File: config.mk
export PLATFORM = asap7
export DESIGN_NAME = hazard_ctrl_flat
export DESIGN_NICKNAME = d
export VERILOG_FILES = /design/src/rtl/hazard_ctrl_if.sv /design/src/rtl/hazard_ctrl.sv /design/src/flat_wrapper.sv
export SDC_FILE = /design/constraint.sdc
export NUM_CORES = 1
export LEC_CHECK = 0
export ABC_CLOCK_PERIOD_IN_PS = 230
export BUFFER_PORTS_ARGS = -buffer_cell BUFx4_ASAP7_75t_R
export CORE_ASPECT_RATIO = 1.4
export CORE_UTILIZATION = 48
export CORNER = TC
export DETAILED_ROUTE_END_ITERATION = 6
export PLACE_DENSITY_LB_ADDON = 0.2
export RECOVER_POWER = 100
export REMOVE_ABC_BUFFERS = 1
export SETUP_SLACK_MARGIN = 20.0
export SKIP_LAST_GASP = 1
export SLEW_MARGIN = 20
export SYNTH_ARGS = -nofsm -noshare
export SYNTH_HDL_FRONTEND = slang
export SYNTH_SLANG_ARGS = --single-unit
File: constraint.sdc
# times in ps, capacitances in fF
create_clock -name clk -period 230 [get_ports clk]
set_input_delay 11.5 -clock clk [delete_from_list [all_inputs] [get_ports clk]]
set_output_delay 11.5 -clock clk [all_outputs]
set_load 1 [all_outputs]
File: src/rtl/hazard_ctrl_if.sv
// Pipeline-to-hazard-controller bundle: ID/EX/MEM hazard inputs and the stage
// control, bubble/flush and forwarding-select outputs.
interface hazard_ctrl_if;
    logic       id_valid;
    logic [4:0] id_rs;
    logic [4:0] id_rt;
    logic       id_uses_rt;
    logic       id_is_mdu;
    logic [4:0] ex_rd;
    logic       ex_regwrite;
    logic       ex_memread;
    logic [4:0] mem_rd;
    logic       mem_regwrite;
    logic       branch_taken;

    logic       pc_en;
    logic       ifid_en;
    logic       idex_en;
    logic       idex_bubble;
    logic       exmem_bubble;
    logic       ifid_flush;
    logic [1:0] fwd_a;
    logic [1:0] fwd_b;
    logic       mdu_busy;

    modport master (
        output id_valid, id_rs, id_rt, id_uses_rt, id_is_mdu,
               ex_rd, ex_regwrite, ex_memread, mem_rd, mem_regwrite, branch_taken,
        input  pc_en, ifid_en, idex_en, idex_bubble, exmem_bubble, ifid_flush,
               fwd_a, fwd_b, mdu_busy
    );

    modport slave (
        input  id_valid, id_rs, id_rt, id_uses_rt, id_is_mdu,
               ex_rd, ex_regwrite, ex_memread, mem_rd, mem_regwrite, branch_taken,
        output pc_en, ifid_en, idex_en, idex_bubble, exmem_bubble, ifid_flush,
               fwd_a, fwd_b, mdu_busy
    );
endinterface

File: src/rtl/hazard_ctrl.sv
// 5-stage MIPS hazard/sequencing controller: load-use, branch flush, MDU occupancy
// and registered EX forwarding selects. Define HAZ_STATS_EN to add stall_count.
module hazard_ctrl #(
    parameter int unsigned MDU_LAT = 4
) (
    input  logic        clk,
    input  logic        reset,
    hazard_ctrl_if.slave hif
`ifdef HAZ_STATS_EN
    ,
    output logic [31:0] stall_count
`endif
);

    typedef enum logic {
        RUN      = 1'b0,
        MDU_BUSY = 1'b1
    } state_e;

    localparam logic [3:0] CNT_INIT  = 4'(MDU_LAT - 1);
    localparam logic       MDU_MULTI = (MDU_LAT > 1);

    state_e     state_q, state_d;
    logic [3:0] cnt_q, cnt_d;
    logic [1:0] fwd_a_q, fwd_a_d;
    logic [1:0] fwd_b_q, fwd_b_d;

    logic load_use;
    logic pc_en, ifid_en, idex_en, idex_bubble, exmem_bubble, ifid_flush;

    // Newer producer (EX) wins over MEM; rd==0 is never a real write.
    function automatic logic [1:0] fwd_sel(input logic [4:0] src,
                                           input logic [4:0] ex_rd,
                                           input logic       ex_wr,
                                           input logic [4:0] mem_rd,
                                           input logic       mem_wr);
        if (ex_wr && ex_rd != 5'd0 && ex_rd == src)
            return 2'b01;
        else if (mem_wr && mem_rd != 5'd0 && mem_rd == src)
            return 2'b10;
        else
            return 2'b00;
    endfunction

    assign load_use = hif.id_valid && hif.ex_memread && (hif.ex_rd != 5'd0) &&
                      ((hif.ex_rd == hif.id_rs) ||
                       (hif.id_uses_rt && hif.ex_rd == hif.id_rt));

    always_comb begin
        // NOTE: every output gets a default first so no path can infer a latch.
        state_d      = state_q;
        cnt_d        = cnt_q;
        pc_en        = 1'b1;
        ifid_en      = 1'b1;
        idex_en      = 1'b1;
        idex_bubble  = 1'b0;
        exmem_bubble = 1'b0;
        ifid_flush   = 1'b0;
        fwd_a_d      = fwd_a_q;
        fwd_b_d      = fwd_b_q;

        if (!reset) begin
            case (state_q)
                RUN: begin
                    if (hif.branch_taken) begin
                        ifid_flush  = 1'b1;
                        idex_bubble = 1'b1;
                    end else if (load_use) begin
                        pc_en       = 1'b0;
                        ifid_en     = 1'b0;
                        idex_bubble = 1'b1;
                    end else if (hif.id_valid && hif.id_is_mdu && MDU_MULTI) begin
                        state_d = MDU_BUSY;
                        cnt_d   = CNT_INIT;
                    end
                end
                MDU_BUSY: begin
                    pc_en        = 1'b0;
                    ifid_en      = 1'b0;
                    idex_en      = 1'b0;
                    exmem_bubble = 1'b1;
                    cnt_d        = cnt_q - 4'd1;
                    // <= 1 rather than == 1 so a corrupted count cannot wedge EX.
                    if (cnt_q <= 4'd1)
                        state_d = RUN;
                end
                default: state_d = RUN;
            endcase
        end

        if (idex_en) begin
            if (idex_bubble) begin
                fwd_a_d = 2'b00;
                fwd_b_d = 2'b00;
            end else begin
                fwd_a_d = fwd_sel(hif.id_rs, hif.ex_rd, hif.ex_regwrite, hif.mem_rd, hif.mem_regwrite);
                fwd_b_d = fwd_sel(hif.id_rt, hif.ex_rd, hif.ex_regwrite, hif.mem_rd, hif.mem_regwrite);
            end
        end
    end

    always_ff @(posedge clk) begin
        // NOTE: state registers use non-blocking assignments so all flops update together.
        if (reset) begin
            state_q <= RUN;
            cnt_q   <= 4'd0;
            fwd_a_q <= 2'b00;
            fwd_b_q <= 2'b00;
        end else begin
            state_q <= state_d;
            cnt_q   <= cnt_d;
            fwd_a_q <= fwd_a_d;
            fwd_b_q <= fwd_b_d;
        end
    end

    assign hif.pc_en        = pc_en;
    assign hif.ifid_en      = ifid_en;
    assign hif.idex_en      = idex_en;
    assign hif.idex_bubble  = idex_bubble;
    assign hif.exmem_bubble = exmem_bubble;
    assign hif.ifid_flush   = ifid_flush;
    assign hif.fwd_a        = fwd_a_q;
    assign hif.fwd_b        = fwd_b_q;
    assign hif.mdu_busy     = (state_q == MDU_BUSY) && !reset;

`ifdef HAZ_STATS_EN
    logic [31:0] stall_count_q, stall_count_d;

    // Free-running wrap at 2^32 is intended.
    assign stall_count_d = pc_en ? stall_count_q : stall_count_q + 32'd1;

    always_ff @(posedge clk) begin
        if (reset)
            stall_count_q <= 32'd0;
        else
            stall_count_q <= stall_count_d;
    end

    assign stall_count = stall_count_q;
`endif

endmodule

File: src/flat_wrapper.sv
// flat-port wrapper written by rule: the top's interface ports become plain ports
module hazard_ctrl_flat 
#(
    parameter int unsigned MDU_LAT = 4
)
  (clk, reset, hif_id_valid, hif_id_rs, hif_id_rt, hif_id_uses_rt, hif_id_is_mdu, hif_ex_rd, hif_ex_regwrite, hif_ex_memread, hif_mem_rd, hif_mem_regwrite, hif_branch_taken, hif_pc_en, hif_ifid_en, hif_idex_en, hif_idex_bubble, hif_exmem_bubble, hif_ifid_flush, hif_fwd_a, hif_fwd_b, hif_mdu_busy);
  hazard_ctrl_if hif_i ();
  input  logic clk;
  input  logic reset;
  input wire logic [$bits(hif_i.id_valid)-1:0] hif_id_valid;
  input wire logic [$bits(hif_i.id_rs)-1:0] hif_id_rs;
  input wire logic [$bits(hif_i.id_rt)-1:0] hif_id_rt;
  input wire logic [$bits(hif_i.id_uses_rt)-1:0] hif_id_uses_rt;
  input wire logic [$bits(hif_i.id_is_mdu)-1:0] hif_id_is_mdu;
  input wire logic [$bits(hif_i.ex_rd)-1:0] hif_ex_rd;
  input wire logic [$bits(hif_i.ex_regwrite)-1:0] hif_ex_regwrite;
  input wire logic [$bits(hif_i.ex_memread)-1:0] hif_ex_memread;
  input wire logic [$bits(hif_i.mem_rd)-1:0] hif_mem_rd;
  input wire logic [$bits(hif_i.mem_regwrite)-1:0] hif_mem_regwrite;
  input wire logic [$bits(hif_i.branch_taken)-1:0] hif_branch_taken;
  output wire logic [$bits(hif_i.pc_en)-1:0] hif_pc_en;
  output wire logic [$bits(hif_i.ifid_en)-1:0] hif_ifid_en;
  output wire logic [$bits(hif_i.idex_en)-1:0] hif_idex_en;
  output wire logic [$bits(hif_i.idex_bubble)-1:0] hif_idex_bubble;
  output wire logic [$bits(hif_i.exmem_bubble)-1:0] hif_exmem_bubble;
  output wire logic [$bits(hif_i.ifid_flush)-1:0] hif_ifid_flush;
  output wire logic [$bits(hif_i.fwd_a)-1:0] hif_fwd_a;
  output wire logic [$bits(hif_i.fwd_b)-1:0] hif_fwd_b;
  output wire logic [$bits(hif_i.mdu_busy)-1:0] hif_mdu_busy;
  assign hif_i.id_valid = hif_id_valid;
  assign hif_i.id_rs = hif_id_rs;
  assign hif_i.id_rt = hif_id_rt;
  assign hif_i.id_uses_rt = hif_id_uses_rt;
  assign hif_i.id_is_mdu = hif_id_is_mdu;
  assign hif_i.ex_rd = hif_ex_rd;
  assign hif_i.ex_regwrite = hif_ex_regwrite;
  assign hif_i.ex_memread = hif_ex_memread;
  assign hif_i.mem_rd = hif_mem_rd;
  assign hif_i.mem_regwrite = hif_mem_regwrite;
  assign hif_i.branch_taken = hif_branch_taken;
  assign hif_pc_en = hif_i.pc_en;
  assign hif_ifid_en = hif_i.ifid_en;
  assign hif_idex_en = hif_i.idex_en;
  assign hif_idex_bubble = hif_i.idex_bubble;
  assign hif_exmem_bubble = hif_i.exmem_bubble;
  assign hif_ifid_flush = hif_i.ifid_flush;
  assign hif_fwd_a = hif_i.fwd_a;
  assign hif_fwd_b = hif_i.fwd_b;
  assign hif_mdu_busy = hif_i.mdu_busy;
  hazard_ctrl #(.MDU_LAT(MDU_LAT)) u_core (.clk(clk), .reset(reset), .hif(hif_i));
endmodule
Word-level counts from Yosys, hierarchy flattened. Index checks and enable logic that the tools add are counted.

Memory bits (read-only): 0. Latch bits: 0. Input port bits: 29. RAM bits: 0. Bits in registers: 9. Memories: 0.

Add/subtract/negate cells: 1. Order comparisons: 1. Reductions and logical operators: 17. Bitwise gates (word level): 1. Shift-type cells: 0. Multiplexer cells: 30. Multipliers: 0. Div/mod/pow operators: 0. Equal/unequal tests: 7.

Operator list (number): 5-bit equality test (4); 1-bit two-way mux (18); 1-bit logical AND (12); 2-bit two-way mux (6); 4-bit two-way mux (3); 5-bit nonzero test (2); 4-bit case mux with 2 select lines (1); 4-bit by 1-bit less-or-equal comparator with 1-bit output, second input constant (1); 2-bit != test, second input constant (2); 1-bit case mux with 2 select lines (2); 4-bit by 1-bit subtractor with 4-bit output, second input constant (1); 3-bit AND reduction (1); 2-bit by 1-bit != test with 1-bit output, second input constant (1); 1-bit logical NOT (1); 1-bit logical OR (1); 1-bit inverter (1).

Longest topological paths before layout. Gate-level depths: netlist (run 1).

Depth after elaboration: 9. Depth in mapped cells: 6. Depth with buffers taken out: 5.

Least setup slack after synthesis (run 1). Ideal clock, no wire load.

Kind: register to register. Start: reg u_core.state_q. End: reg u_core.cnt_q[3]. Setup slack: 23.7 ps. Library setup time: 6.8 ps. Stages on the path, launching flop included: 6. Required time: 223.2 ps. Data arrival time: 199.5 ps. Clock period less this slack: 206.3 ps. Cells stage by stage: DFFHQNx1 BUFx4f INVx1 AND4x1 XNOR2x2 OA211x2.

Longest elaborated chain between the ends: 3. Elaborated cells between the ends (all ways): 6.

RTL lines: from (decl) (RTL line hazard_ctrl.sv:23) `state_e state_q, state_d;`; from (signal assigned) (RTL line hazard_ctrl.sv:110) `state_q <= state_d;`; 1-bit inverter (RTL line hazard_ctrl.sv:63) `case (state_q)`; 2-bit != test (no source line) or 2-bit by 1-bit != test with 1-bit output (tied branches); 3-bit AND reduction (no source line); to (signal assigned) (RTL line hazard_ctrl.sv:111) `cnt_q <= cnt_d;`; to (decl) (RTL line hazard_ctrl.sv:24) `logic [3:0] cnt_q, cnt_d;`.

Parallel ways exist; a longest one is shown, timed or not. A chain may end at the register's enable or synchronous reset.

Worst setup path after layout (run 1).
Start: in hif_ex_rd[1]. End: reg u_core.cnt_q[2].

Longest elaborated chain between the ends: 6. Elaborated cells between the ends (all ways): 9.

RTL lines: from (decl) (RTL line flat_wrapper.sv:15) `input wire logic [$bits(hif_i.ex_rd)-1:0] hif_ex_rd;`; 5-bit equality test (RTL line hazard_ctrl.sv:47) `(hif.id_uses_rt && hif.ex_rd == hif.id_rt));`; 1-bit logical AND (RTL line hazard_ctrl.sv:47); 1-bit logical OR (RTL line hazard_ctrl.sv:46) `((hif.ex_rd == hif.id_rs) ||`; 1-bit logical AND * (RTL line hazard_ctrl.sv:45) `assign load_use = hif.id_valid && hif.ex_memread && (hif.ex_rd != 5'd0) &&`; 2-bit != test (no source line) *; 3-bit AND reduction (no source line) *.

Every way passes the cells marked *; elsewhere a longest branch is shown, timed or not.

==> metrics.cfg, run 1 <==
[status]
status=finished, final reports clean

[floorplanning]
core_area_um2=23.3
rows=21
die_h_um=7.81
start_util_pct=49.7
die_x_um=6.15
io_pins=40
die_area_um2=48.0

[setup_path]
r2r_end=u_core.cnt_q[2]
critical_path_arrival_ps=235
reg2reg_depth=5
worst_setup_path_end_kind=flip-flop
critPathKind=in -> reg
r2r_slack_ps=28
path_max_fanout=4
reg2reg_from=u_core.state_q
start_kind=input pin
required_ps=256

[logic_synthesis]
ys_top_cells_by_area=DFFHQNx1 (23%), XNOR2x2 (15%), XOR2x2 (15%), NOR2x1 (4.5%), AO32x1 (4.0%)
ys_warn_count=1
synth_cell_type_count=26
synth-seq-cells=9
yosysSeqAreaShare_pct=22.7
syn_avg_cell_area_um2=0.133
syn_area_um2=11.6
syn_inst=87
synth_top_cell_by_area=DFFHQNx1
synth_top_area_share_pct=22.7

[clocking]
clk_latency_ps=39
ctsHtreeMaxLevel=1
cts_made_buffers=3
cts_buffer_depth=2
clkSinkCount=9
tritoncts=done
cts-root-buf=BUFx2
path_clk_slew_ps=17

[place]
dp_slack_ps=13.6
place.gp.congestion=0.511
numPortBuffers=39
hpwl_um=227
placed_area_um2=16.7

[timing]
final-setup-viol-count=0
fin_ws_ps=21.4
hold_violations=0
period_needed_ps=209
drv_slew=0
tightest_slew_ps=51.0
finalCritPeriodShare_pct=90.7
clock.fmax_mhz=4790
relSlewSlack_pct=84.1
finalSetupTns_ps=0
grt_setup_unrepaired=false
finClkSkew_ps=2.36

[final_layout]
drive_above_1_share_pct=63.0
diodes=0
layout.nets=165
n_fill_cell=131
area_growth_pct=51.6
post-route-util_pct=75.3
design_area_um2=17.5

[job]
max_cap_viol_count=0

[power_and_ir_drop]
cellInternalPower_mw=0.106
leakagePower_nw=16.3
p_sw_share_pct=27.2
pwr-share-comb_pct=41.4
sequentialPowerShare_pct=35.6
p_switching_mw=0.0394
vdd_drop_max_v=0.00341
power_density_nw_per_um2=8270
pwr-share-clk_pct=23.0
power_mw=0.145

[drt]
drc=0
wire_per_inst_um=1.44
dr.first_iter.drc_count=14
firstDrtPassIters=2
antenna_left=0
wl_um=255
via_per_inst=5.42
via_count=959

[global_route]
grt_pass1_wl_um=410
grt_use_total_pct=7.07
grt_pass1_vias=1048
overflow=0
grt_max_degree=10

[hold_path]
hold_depth=3
hold_start=reset
hold_path_end=u_core.state_q
holdCritPathClass=in -> reg

-- state kept, by name (all words and copies together) (netlist names) --
| name | count |
|---|---|
| u_core.hif.fwd_b | 2 |
| u_core.hif.fwd_a | 2 |
| u_core.cnt_q | 4 |
| u_core.state_q | 1 |
-- layout by cell type (no fill, tap or decap), types with 3 or more instances in the layout --
cell type,Yosys,layout
BUFx2,3,9
AND3x1,5,5
NOR2x1,6,5
XOR2x2,11,11
OR5x1,4,4
AOI21x1,3,3
DFFHQNx1,9,9
XNOR2x2,11,11
BUFx4,0,38
AO32x1,4,4
AO21x1,2,3
AND2x2,3,3
INVx1,7,7
BUFx3,0,4
-- synth_stat cells --
cell       n
XNOR2x2   11
XOR2x2    11
DFFHQNx1   9
INVx1      7
NOR2x1     6
AND3x1     5
AO32x1     4
OR5x1      4
AND2x2     3
AOI21x1    3
BUFx2      3
AND4x1     2
AO21x1     2
NAND2x1    2
OA211x2    2
OA21x2     2
OAI21x1    2
AND2x4     1
AND3x2     1
AND4x2     1
AND5x1     1
AO21x2     1
AOI221x1   1
BUFx4f     1
NOR3x1     1
OR3x1      1
-- how the worst max path moves through the flow --
stage                         startpoint              end  slack [ps]  cells after the start
after detailed placement    hif_ex_rd[3]  hif_idex_bubble          14                      7
after global routing        hif_ex_rd[1]  u_core.cnt_q[2]          18                      8
after CTS                   hif_ex_rd[3]  hif_idex_bubble          20                      7
after floorplan           u_core.state_q  u_core.cnt_q[3]           2                      4
after global placement      hif_ex_rd[3]  hif_idex_bubble          15                      7
final                       hif_ex_rd[1]  u_core.cnt_q[2]          21                      8
-- cell type report --
| class | instances | area, µm² | area share [%] |
|---|---|---|---|
| inverters | 7 | 0.306 | 1.75 |
| repair buffers | 48 | 4.74 | 27.0 |
| well taps | 42 | 1.22 | 6.99 |
| clock buffers | 4 | 0.292 | 1.66 |
| multi-input cells | 67 | 8.34 | 47.6 |
| flip-flops and latches | 9 | 2.62 | 15.0 |
-- metrics by stage --
| step | hold WS, ps | instances |
|---|---|---|
| finish | 11.1 | 177 |
| global route | 9.42 | 177 |
| CTS | 9.81 | 173 |
| detailed placement | 37.2 | 167 |
| global placement | 36.9 | 167 |
| floorplan | 8.37 | 83 |
-- power by group through the flow --
stage               logic, mW  clock network (mW)  registers, mW
finish                 0.0600              0.0334         0.0515
global route           0.0620              0.0356         0.0516
CTS                    0.0589              0.0336         0.0515
detailed placement     0.0575                   0         0.0531
global placement       0.0569                   0         0.0531
floorplan              0.0315                   0         0.0543
-- critical path: stages --
cell,delay [ps]
BUFx4,25
XNOR2x2,29
AND5x1,43
AO21x1,20
BUFx2,18
BUFx2,19
AO21x1,33
OA211x2,35
-- what timing repair did --
action                                  CTS  global route
hold buffers                              1             0
endpoints found under the hold margin     2             0
setup buffers                             1             4
resized for setup                         3             2
endpoints found under the setup margin    4             3
pin swaps                                 0             4
-- routing by layer --
| layer | vias up | wire (µm) | part of all wire (%) | GRT usage [%] |
|---|---|---|---|---|
| M1 | 403 | - | - | - |
| M4 | 23 | 25 | 9.8 | 3.69 |
| M6 | 0 | 0 | 0 | 0 |
| M7 | - | 0 | 0 | 0 |
| M3 | 57 | 144 | 56 | 16.6 |
| M2 | 476 | 64 | 25 | 10.0 |
| M5 | 0 | 20 | 7.8 | 3.83 |
-- logic make-up (layout without fill, tap and decap cells) --
group / after synthesis / count (layout) / synth area share, %
compound gates: 17 / 17 / 17.0
xor+xnor: 22 / 22 / 30.5
buf+inv: 11 / 59 / 5.55
flops: 9 / 9 / 22.7
simple gates: 28 / 28 / 24.2
Note: power is estimated with default switching activity, not from simulation.
==> inputs of run 2 (changes only) <==
--- a/config.mk
+++ b/config.mk
@@ -5,10 +5,11 @@
 export SDC_FILE = /design/constraint.sdc
 export NUM_CORES = 1
 export LEC_CHECK = 0
+export ABC_AREA = 1
 export ABC_CLOCK_PERIOD_IN_PS = 230
 export BUFFER_PORTS_ARGS = -buffer_cell BUFx4_ASAP7_75t_R
 export CORE_ASPECT_RATIO = 1.4
-export CORE_UTILIZATION = 48
+export CORE_UTILIZATION = 49
 export CORNER = TC
 export DETAILED_ROUTE_END_ITERATION = 6
 export PLACE_DENSITY_LB_ADDON = 0.2
==> metrics.cfg, run 2 <==
[status]
status=finished, final reports clean  ; unchanged

[clocking]
clkSinkCount=9  ; unchanged
cts-root-buf=BUFx2  ; unchanged
clk_latency_ps=39  ; about the same
cts_buffer_depth=2  ; unchanged
cts_made_buffers=3  ; unchanged
ctsHtreeMaxLevel=1  ; unchanged
path_clk_slew_ps=18  ; was 17 ps
tritoncts=done  ; unchanged

[timing]
tightest_slew_ps=54.6  ; was 51.0 ps
finClkSkew_ps=2.45  ; was 2.36 ps
hold_violations=0  ; unchanged
fin_ws_ps=20.5  ; was 21.4 ps
final-setup-viol-count=0  ; unchanged
finalCritPeriodShare_pct=91.1  ; was 90.7%
finalSetupTns_ps=0  ; unchanged
period_needed_ps=210  ; was 209 ps
drv_slew=0  ; unchanged
relSlewSlack_pct=82.9  ; was 84.1%
clock.fmax_mhz=4770  ; was 4790 MHz
grt_setup_unrepaired=true  ; was false

[logic_synthesis]
yosysMostFrequentCell=INVx1
synth_ff_type=DFFHQNx1  ; unchanged
yosysSeqAreaShare_pct=20.8  ; was 22.7%
synth-seq-cells=9  ; unchanged
syn_inst=101  ; was 87
synth_top_area_share_pct=20.8  ; was 22.7%
syn_avg_cell_area_um2=0.125  ; was 0.133 µm²
ys_warn_count=1  ; unchanged
synthTopCellsByCount=INVx1 (13), XNOR2x2 (12), NOR2x1 (11), DFFHQNx1 (9)  ; was XNOR2x2 (11), XOR2x2 (11), DFFHQNx1 (9), INVx1 (7), NOR2x1 (6)
ys_top_cells_by_area=DFFHQNx1 (21%), XNOR2x2 (15%), XOR2x1 (11%), NOR2x1 (7.6%), AOI21x1 (6.5%)  ; was DFFHQNx1 (23%), XNOR2x2 (15%), XOR2x2 (15%), NOR2x1 (4.5%), AO32x1 (4.0%)
synth_cell_type_count=23  ; was 26
synthArstFlopShare_pct=0  ; unchanged
synth_top_cell_by_area=DFFHQNx1  ; unchanged
syn_area_um2=12.6  ; was 11.6 µm²

[job]
max_cap_viol_count=0  ; unchanged

[final_layout]
mostFrequentLayoutCells=BUFx4 (38), INVx1 (13), XNOR2x2 (12)  ; was BUFx4 (38), XNOR2x2 (11), XOR2x2 (11)
n_fill_cell=118  ; was 131
diodes=0  ; unchanged
drive_above_1_share_pct=46.9  ; was 63.0%
area_growth_pct=45.4  ; was 51.6%
layout.nets=177  ; was 165
regMostFlops=u_core.cnt_q  ; unchanged
final_common_cell=BUFx4  ; unchanged
multiInputGateArea_um2=9.20  ; was 8.34 µm²
seq_area_um2=2.62  ; unchanged
largest_reg_flops=4  ; unchanged

[place]
place.gp.congestion=0.506  ; was 0.511
hpwl_um=232  ; was 227 µm
dp_slack_ps=7.78  ; was 13.6 ps
numPortBuffers=39  ; unchanged

[power_and_ir_drop]
leakagePower_nw=15.9  ; was 16.3 nW
vdd_drop_max_v=0.00370  ; was 0.00341 V
power_density_nw_per_um2=7990  ; was 8270 nW/µm²

[setup_path]
worst_setup_path_end_kind=flip-flop  ; unchanged
path_max_fanout=3  ; was 4
critical_path_arrival_ps=236  ; was 235 ps
required_ps=256  ; about the same
critPathKind=reg -> reg  ; was in -> reg
start_kind=flip-flop  ; was input pin

[global_route]
grt_pass1_wl_um=411  ; was 410 µm
overflow=0  ; unchanged
grt_max_degree=9  ; was 10
grt_use_total_pct=6.36  ; was 7.07%
grt_pass1_vias=1044  ; was 1048

[drt]
via_count=968  ; was 959
antenna_left=0  ; unchanged
drc=0  ; unchanged
wl_um=252  ; was 255 µm
firstDrtPassIters=2  ; unchanged
via_per_inst=5.12  ; was 5.42
dr.first_iter.drc_count=9  ; was 14
wire_per_inst_um=1.33  ; was 1.44 µm

[floorplanning]
core_area_um2=23.9  ; was 23.3 µm²
die_area_um2=50.3  ; was 48.0 µm²
start_util_pct=52.8  ; was 49.7%
io_pins=40  ; unchanged
die_x_um=6.29  ; was 6.15 µm
die_h_um=8.00  ; was 7.81 µm
rows=21  ; unchanged

[hold_path]
holdCritPathClass=in -> reg  ; unchanged

==> run 2: metal layers <==
metal  up-vias  global-route usage [%]  wire length (µm)
M1         408                       -                 -
M2         491                    9.52                72
M3          53                    13.9               133
M4          16                    3.48                27
M5           0                    4.14                17
M6           0                       0                 0
M7           -                       0                 0
==> run 2: kinds of logic (layout without fill, tap and decap cells) <==
family                    count (synthesis)  after routing  share of synthesized area [%]
xor gates and xnor gates                 22             22                           28.9
buffers and inverters                    16             62                           6.24
AOI/OAI and AO/OA                        17             17                           16.4
DFF                                       9              9                           20.8
and+or+nand+nor                          37             37                           27.6
==> run 2: final cells by class <==
cell class | count | share of cell area (%)
inverters | 13 | 3.10
repair buffers | 45 | 24.2
multi-input cells | 76 | 50.2
flip-flops and latches | 9 | 14.3
well taps | 42 | 6.68
clock buffers | 4 | 1.59
==> run 2: report_power, final <==
| group | switching [mW] | total [mW] | leakage, nW | internal (mW) |
|---|---|---|---|---|
| clock | 0.0158 | 0.0334 | 0.273 | 0.0176 |
| combinational | 0.0252 | 0.0613 | 13.6 | 0.0361 |
| sequential | 0.00259 | 0.0519 | 1.99 | 0.0493 |
| total | 0.0436 | 0.147 | 15.9 | 0.103 |
==> run 2: worst max-delay path: stages (launching register included) <==
cell,delay [ps]
DFFHQNx1,58
INVx1,16
NOR2x1,18
BUFx2,25
AND3x1,24
AND4x1,32
NAND2x1,11
OAI22x1,12
==> run 2: worst paths after layout <==
| path | start | endpoint | slack, ps | cells past startpoint |
|---|---|---|---|---|
| max | u_core.state_q | u_core.hif.fwd_b[1] | 20 | 7 |
| min | reset | u_core.cnt_q[3] | 11 | 3 |
| max reg2reg | u_core.state_q | u_core.hif.fwd_b[1] | 20 | 7 |
| min reg2reg | u_core.hif.fwd_a[1] | u_core.hif.fwd_a[1] | 54 | 1 |
==> run 2: repair_timing <==
action,in CTS,in global routing
gates cloned,0,0
setup endpoints to repair,1,3
endpoints found under the hold margin,3,0
setup buffers,2,2
pin swaps,2,1
hold buffers,1,0
resized for setup,1,1
==> run 2: through the flow <==
| stage | power (mW) | instance area, µm² | cells | hold WS [ps] | util (%) |
|---|---|---|---|---|---|
| final | 0.147 | 18.3 | 189 | 10.8 | 76.8 |
| after global routing | 0.150 | 18.3 | 189 | 10.6 | 76.8 |
| after CTS | 0.147 | 18.2 | 187 | 9.62 | 76.4 |
| after detailed placement | 0.113 | 17.7 | 180 | 38.4 | 74.1 |
| after global placement | 0.113 | 17.7 | 180 | 38.0 | 74.1 |
| after floorplan | 0.0888 | 12.4 | 98 | 6.21 | - |
==> inputs of run 3 (changes only) <==
--- a/config.mk
+++ b/config.mk
@@ -6,10 +6,10 @@
 export NUM_CORES = 1
 export LEC_CHECK = 0
 export ABC_AREA = 1
-export ABC_CLOCK_PERIOD_IN_PS = 230
+export ABC_CLOCK_PERIOD_IN_PS = 260
 export BUFFER_PORTS_ARGS = -buffer_cell BUFx4_ASAP7_75t_R
 export CORE_ASPECT_RATIO = 1.4
-export CORE_UTILIZATION = 49
+export CORE_UTILIZATION = 53
 export CORNER = TC
 export DETAILED_ROUTE_END_ITERATION = 6
 export PLACE_DENSITY_LB_ADDON = 0.2
==> constraint.sdc (replaced) <==
# times in ps, capacitances in fF
create_clock -name clk -period 260 [get_ports clk]
set_input_delay 13 -clock clk [delete_from_list [all_inputs] [get_ports clk]]
set_output_delay 13 -clock clk [all_outputs]
set_load 1 [all_outputs]
==> metrics.cfg, run 3 (synthesis gave the netlist of run 2 again) <==
[status]
status=finished, final reports clean  ; unchanged

[power_and_ir_drop]
power_density_nw_per_um2=7810  ; was 7990 nW/µm²
leakagePower_nw=15.8  ; was 15.9 nW
vdd_drop_max_v=0.00422  ; was 0.00370 V

[hold_path]
holdCritPathClass=in -> reg  ; unchanged
hold_start=reset  ; unchanged
hold_path_end=u_core.cnt_q[2]  ; was u_core.cnt_q[3]
hold_depth=3  ; unchanged

[setup_path]
critPathKind=reg -> out  ; was reg -> reg
required_ps=247  ; was 256 ps
path_max_fanout=5  ; was 3
crit_top_cell=INVx1
reg2reg_depth=6  ; was 7
crit_chain=INVx1 > NOR2x1 > INVx1 > NOR2x2 > BUFx4  ; was INVx1 > NOR2x1 > BUFx2 > AND3x1 > AND4x1 > NAND2x1 > OAI22x1
r2r_slack_ps=66  ; was 20 ps
reg2reg_from=u_core.state_q  ; unchanged
start_kind=flip-flop  ; unchanged
worst_setup_path_end_kind=primary output  ; was flip-flop
critPathMaxStageDelay_ps=58  ; about the same
r2r_end=u_core.hif.fwd_b[1]  ; unchanged
critical_path_arrival_ps=215  ; was 236 ps
crit_slowest_cell=DFFHQNx1  ; unchanged

[final_layout]
mostFrequentLayoutCells=BUFx4 (39), INVx1 (13), XNOR2x2 (12)  ; was BUFx4 (38), INVx1 (13), XNOR2x2 (12)
fin_cells=185  ; was 189
seq_area_um2=2.62  ; unchanged
n_fill_cell=122  ; was 118
area_growth_pct=44.0  ; was 45.4%
diodes=0  ; unchanged
post-route-util_pct=79.1  ; was 76.8%
layout.nets=173  ; was 177
final_common_cell=BUFx4  ; unchanged
largest_reg_flops=4  ; unchanged
multiInputGateArea_um2=9.20  ; unchanged
drive_above_1_share_pct=45.5  ; was 46.9%
regMostFlops=u_core.cnt_q  ; unchanged
design_area_um2=18.2  ; was 18.3 µm²

[clocking]
post_cts_resized=0  ; was 1
cts-root-buf=BUFx2  ; unchanged
cts_buffer_depth=2  ; unchanged
clkSinkCount=9  ; unchanged
clk_latency_ps=39  ; about the same
post-cts-setup-buffers=0  ; was 2
cts_made_buffers=3  ; unchanged
ctsHtreeMaxLevel=1  ; unchanged
tritoncts=done  ; unchanged
path_clk_slew_ps=20  ; was 18 ps
cts_hold_buf=1  ; unchanged

[drt]
wire_per_inst_um=1.34  ; was 1.33 µm
via_count=936  ; was 968
drc=0  ; unchanged
firstDrtPassIters=2  ; unchanged
dr_wl_m3_um=129  ; was 133 µm
via_per_inst=5.06  ; was 5.12
wl_m4_um=30  ; was 27 µm
dr.first_iter.drc_count=8  ; was 9
antenna_left=0  ; unchanged
wl_um=247  ; was 252 µm
wl_m2_um=72  ; unchanged

[place]
numPortBuffers=39  ; unchanged
dp.cells=180  ; unchanged
placed_area_um2=17.7  ; unchanged
hpwl_um=231  ; was 232 µm
place.gp.congestion=0.517  ; was 0.506

[floorplanning]
die_x_um=6.12  ; was 6.29 µm
start_util_pct=54.9  ; was 52.8%
rows=21  ; unchanged
core_area_um2=23.0  ; was 23.9 µm²
die_h_um=7.77  ; was 8.00 µm
io_pins=40  ; unchanged
die_area_um2=47.6  ; was 50.3 µm²

[timing]
finalSetupTns_ps=0  ; unchanged
relSlewSlack_pct=83.2  ; was 82.9%
grt_setup_unrepaired=false  ; was true
finClkSkew_ps=2.36  ; was 2.45 ps
clock.fmax_mhz=4380
hold-worst-slack_ps=10.7  ; was 10.8 ps
period_needed_ps=228
tightest_slew_ps=53.8  ; was 54.6 ps
final-setup-viol-count=0  ; unchanged
hold_violations=0  ; unchanged
drv_slew=0  ; unchanged
finalCritPeriodShare_pct=87.7

[job]
max_cap_viol_count=0  ; unchanged

[global_route]
grt_max_degree=9  ; unchanged
grt_use_total_pct=7.11  ; was 6.36%
overflow=0  ; unchanged
grt_pass1_wl_um=417  ; was 411 µm
grt_pass1_vias=1014  ; was 1044

==> run 3: final cells by class <==
cell class / instances / share of cell area [%]
timing repair buffer: 41 / 22.7
clock buffer: 4 / 2.33
multi-input combinational: 76 / 50.6
inverter: 13 / 3.13
tap: 42 / 6.74
sequential: 9 / 14.4
==> run 3: per-layer routing <==
metal | track usage (%) | part of all wire [%]
M2 | 11.0 | 29
M3 | 15.7 | 52
M4 | 3.90 | 12
M5 | 4.01 | 6.1
M6 | 0 | 0
M7 | 0 | 0
==> run 3: through the flow <==
stage	setup slack [ps]	power (mW)
6_report	31.9	0.142
5_1_grt	22.4	0.145
4_1_cts	29.8	0.142
3_5_place_dp	37.5	0.100
3_3_place_gp	41.5	0.0996
2_1_floorplan	46.9	0.0785
==> run 3: how the worst max path moves through the flow <==
stage / end / slack [ps] / cells after the start / from
after floorplan: u_core.hif.fwd_b[1] / 47 / 6 / u_core.state_q
after global placement: u_core.cnt_q[3] / 41 / 9 / hif_ex_rd[3]
after detailed placement: u_core.cnt_q[2] / 37 / 9 / hif_ex_rd[4]
after CTS: hif_idex_bubble / 30 / 5 / u_core.state_q
after global routing: hif_idex_bubble / 22 / 5 / u_core.state_q
final: hif_idex_bubble / 32 / 5 / u_core.state_q
==> run 3: report_power, final <==
part	switching [mW]	internal [mW]	total [mW]
combinational	0.0220	0.0308	0.0528
sequential	0.00226	0.0435	0.0458
clock	0.0155	0.0278	0.0433
==> run 3: critical path, delay by kind of cell (launching register included) <==
family | cells | cell delay [ps]
buffers and inverters | 3 | 74
DFF | 1 | 58
and+or+nand+nor | 2 | 43
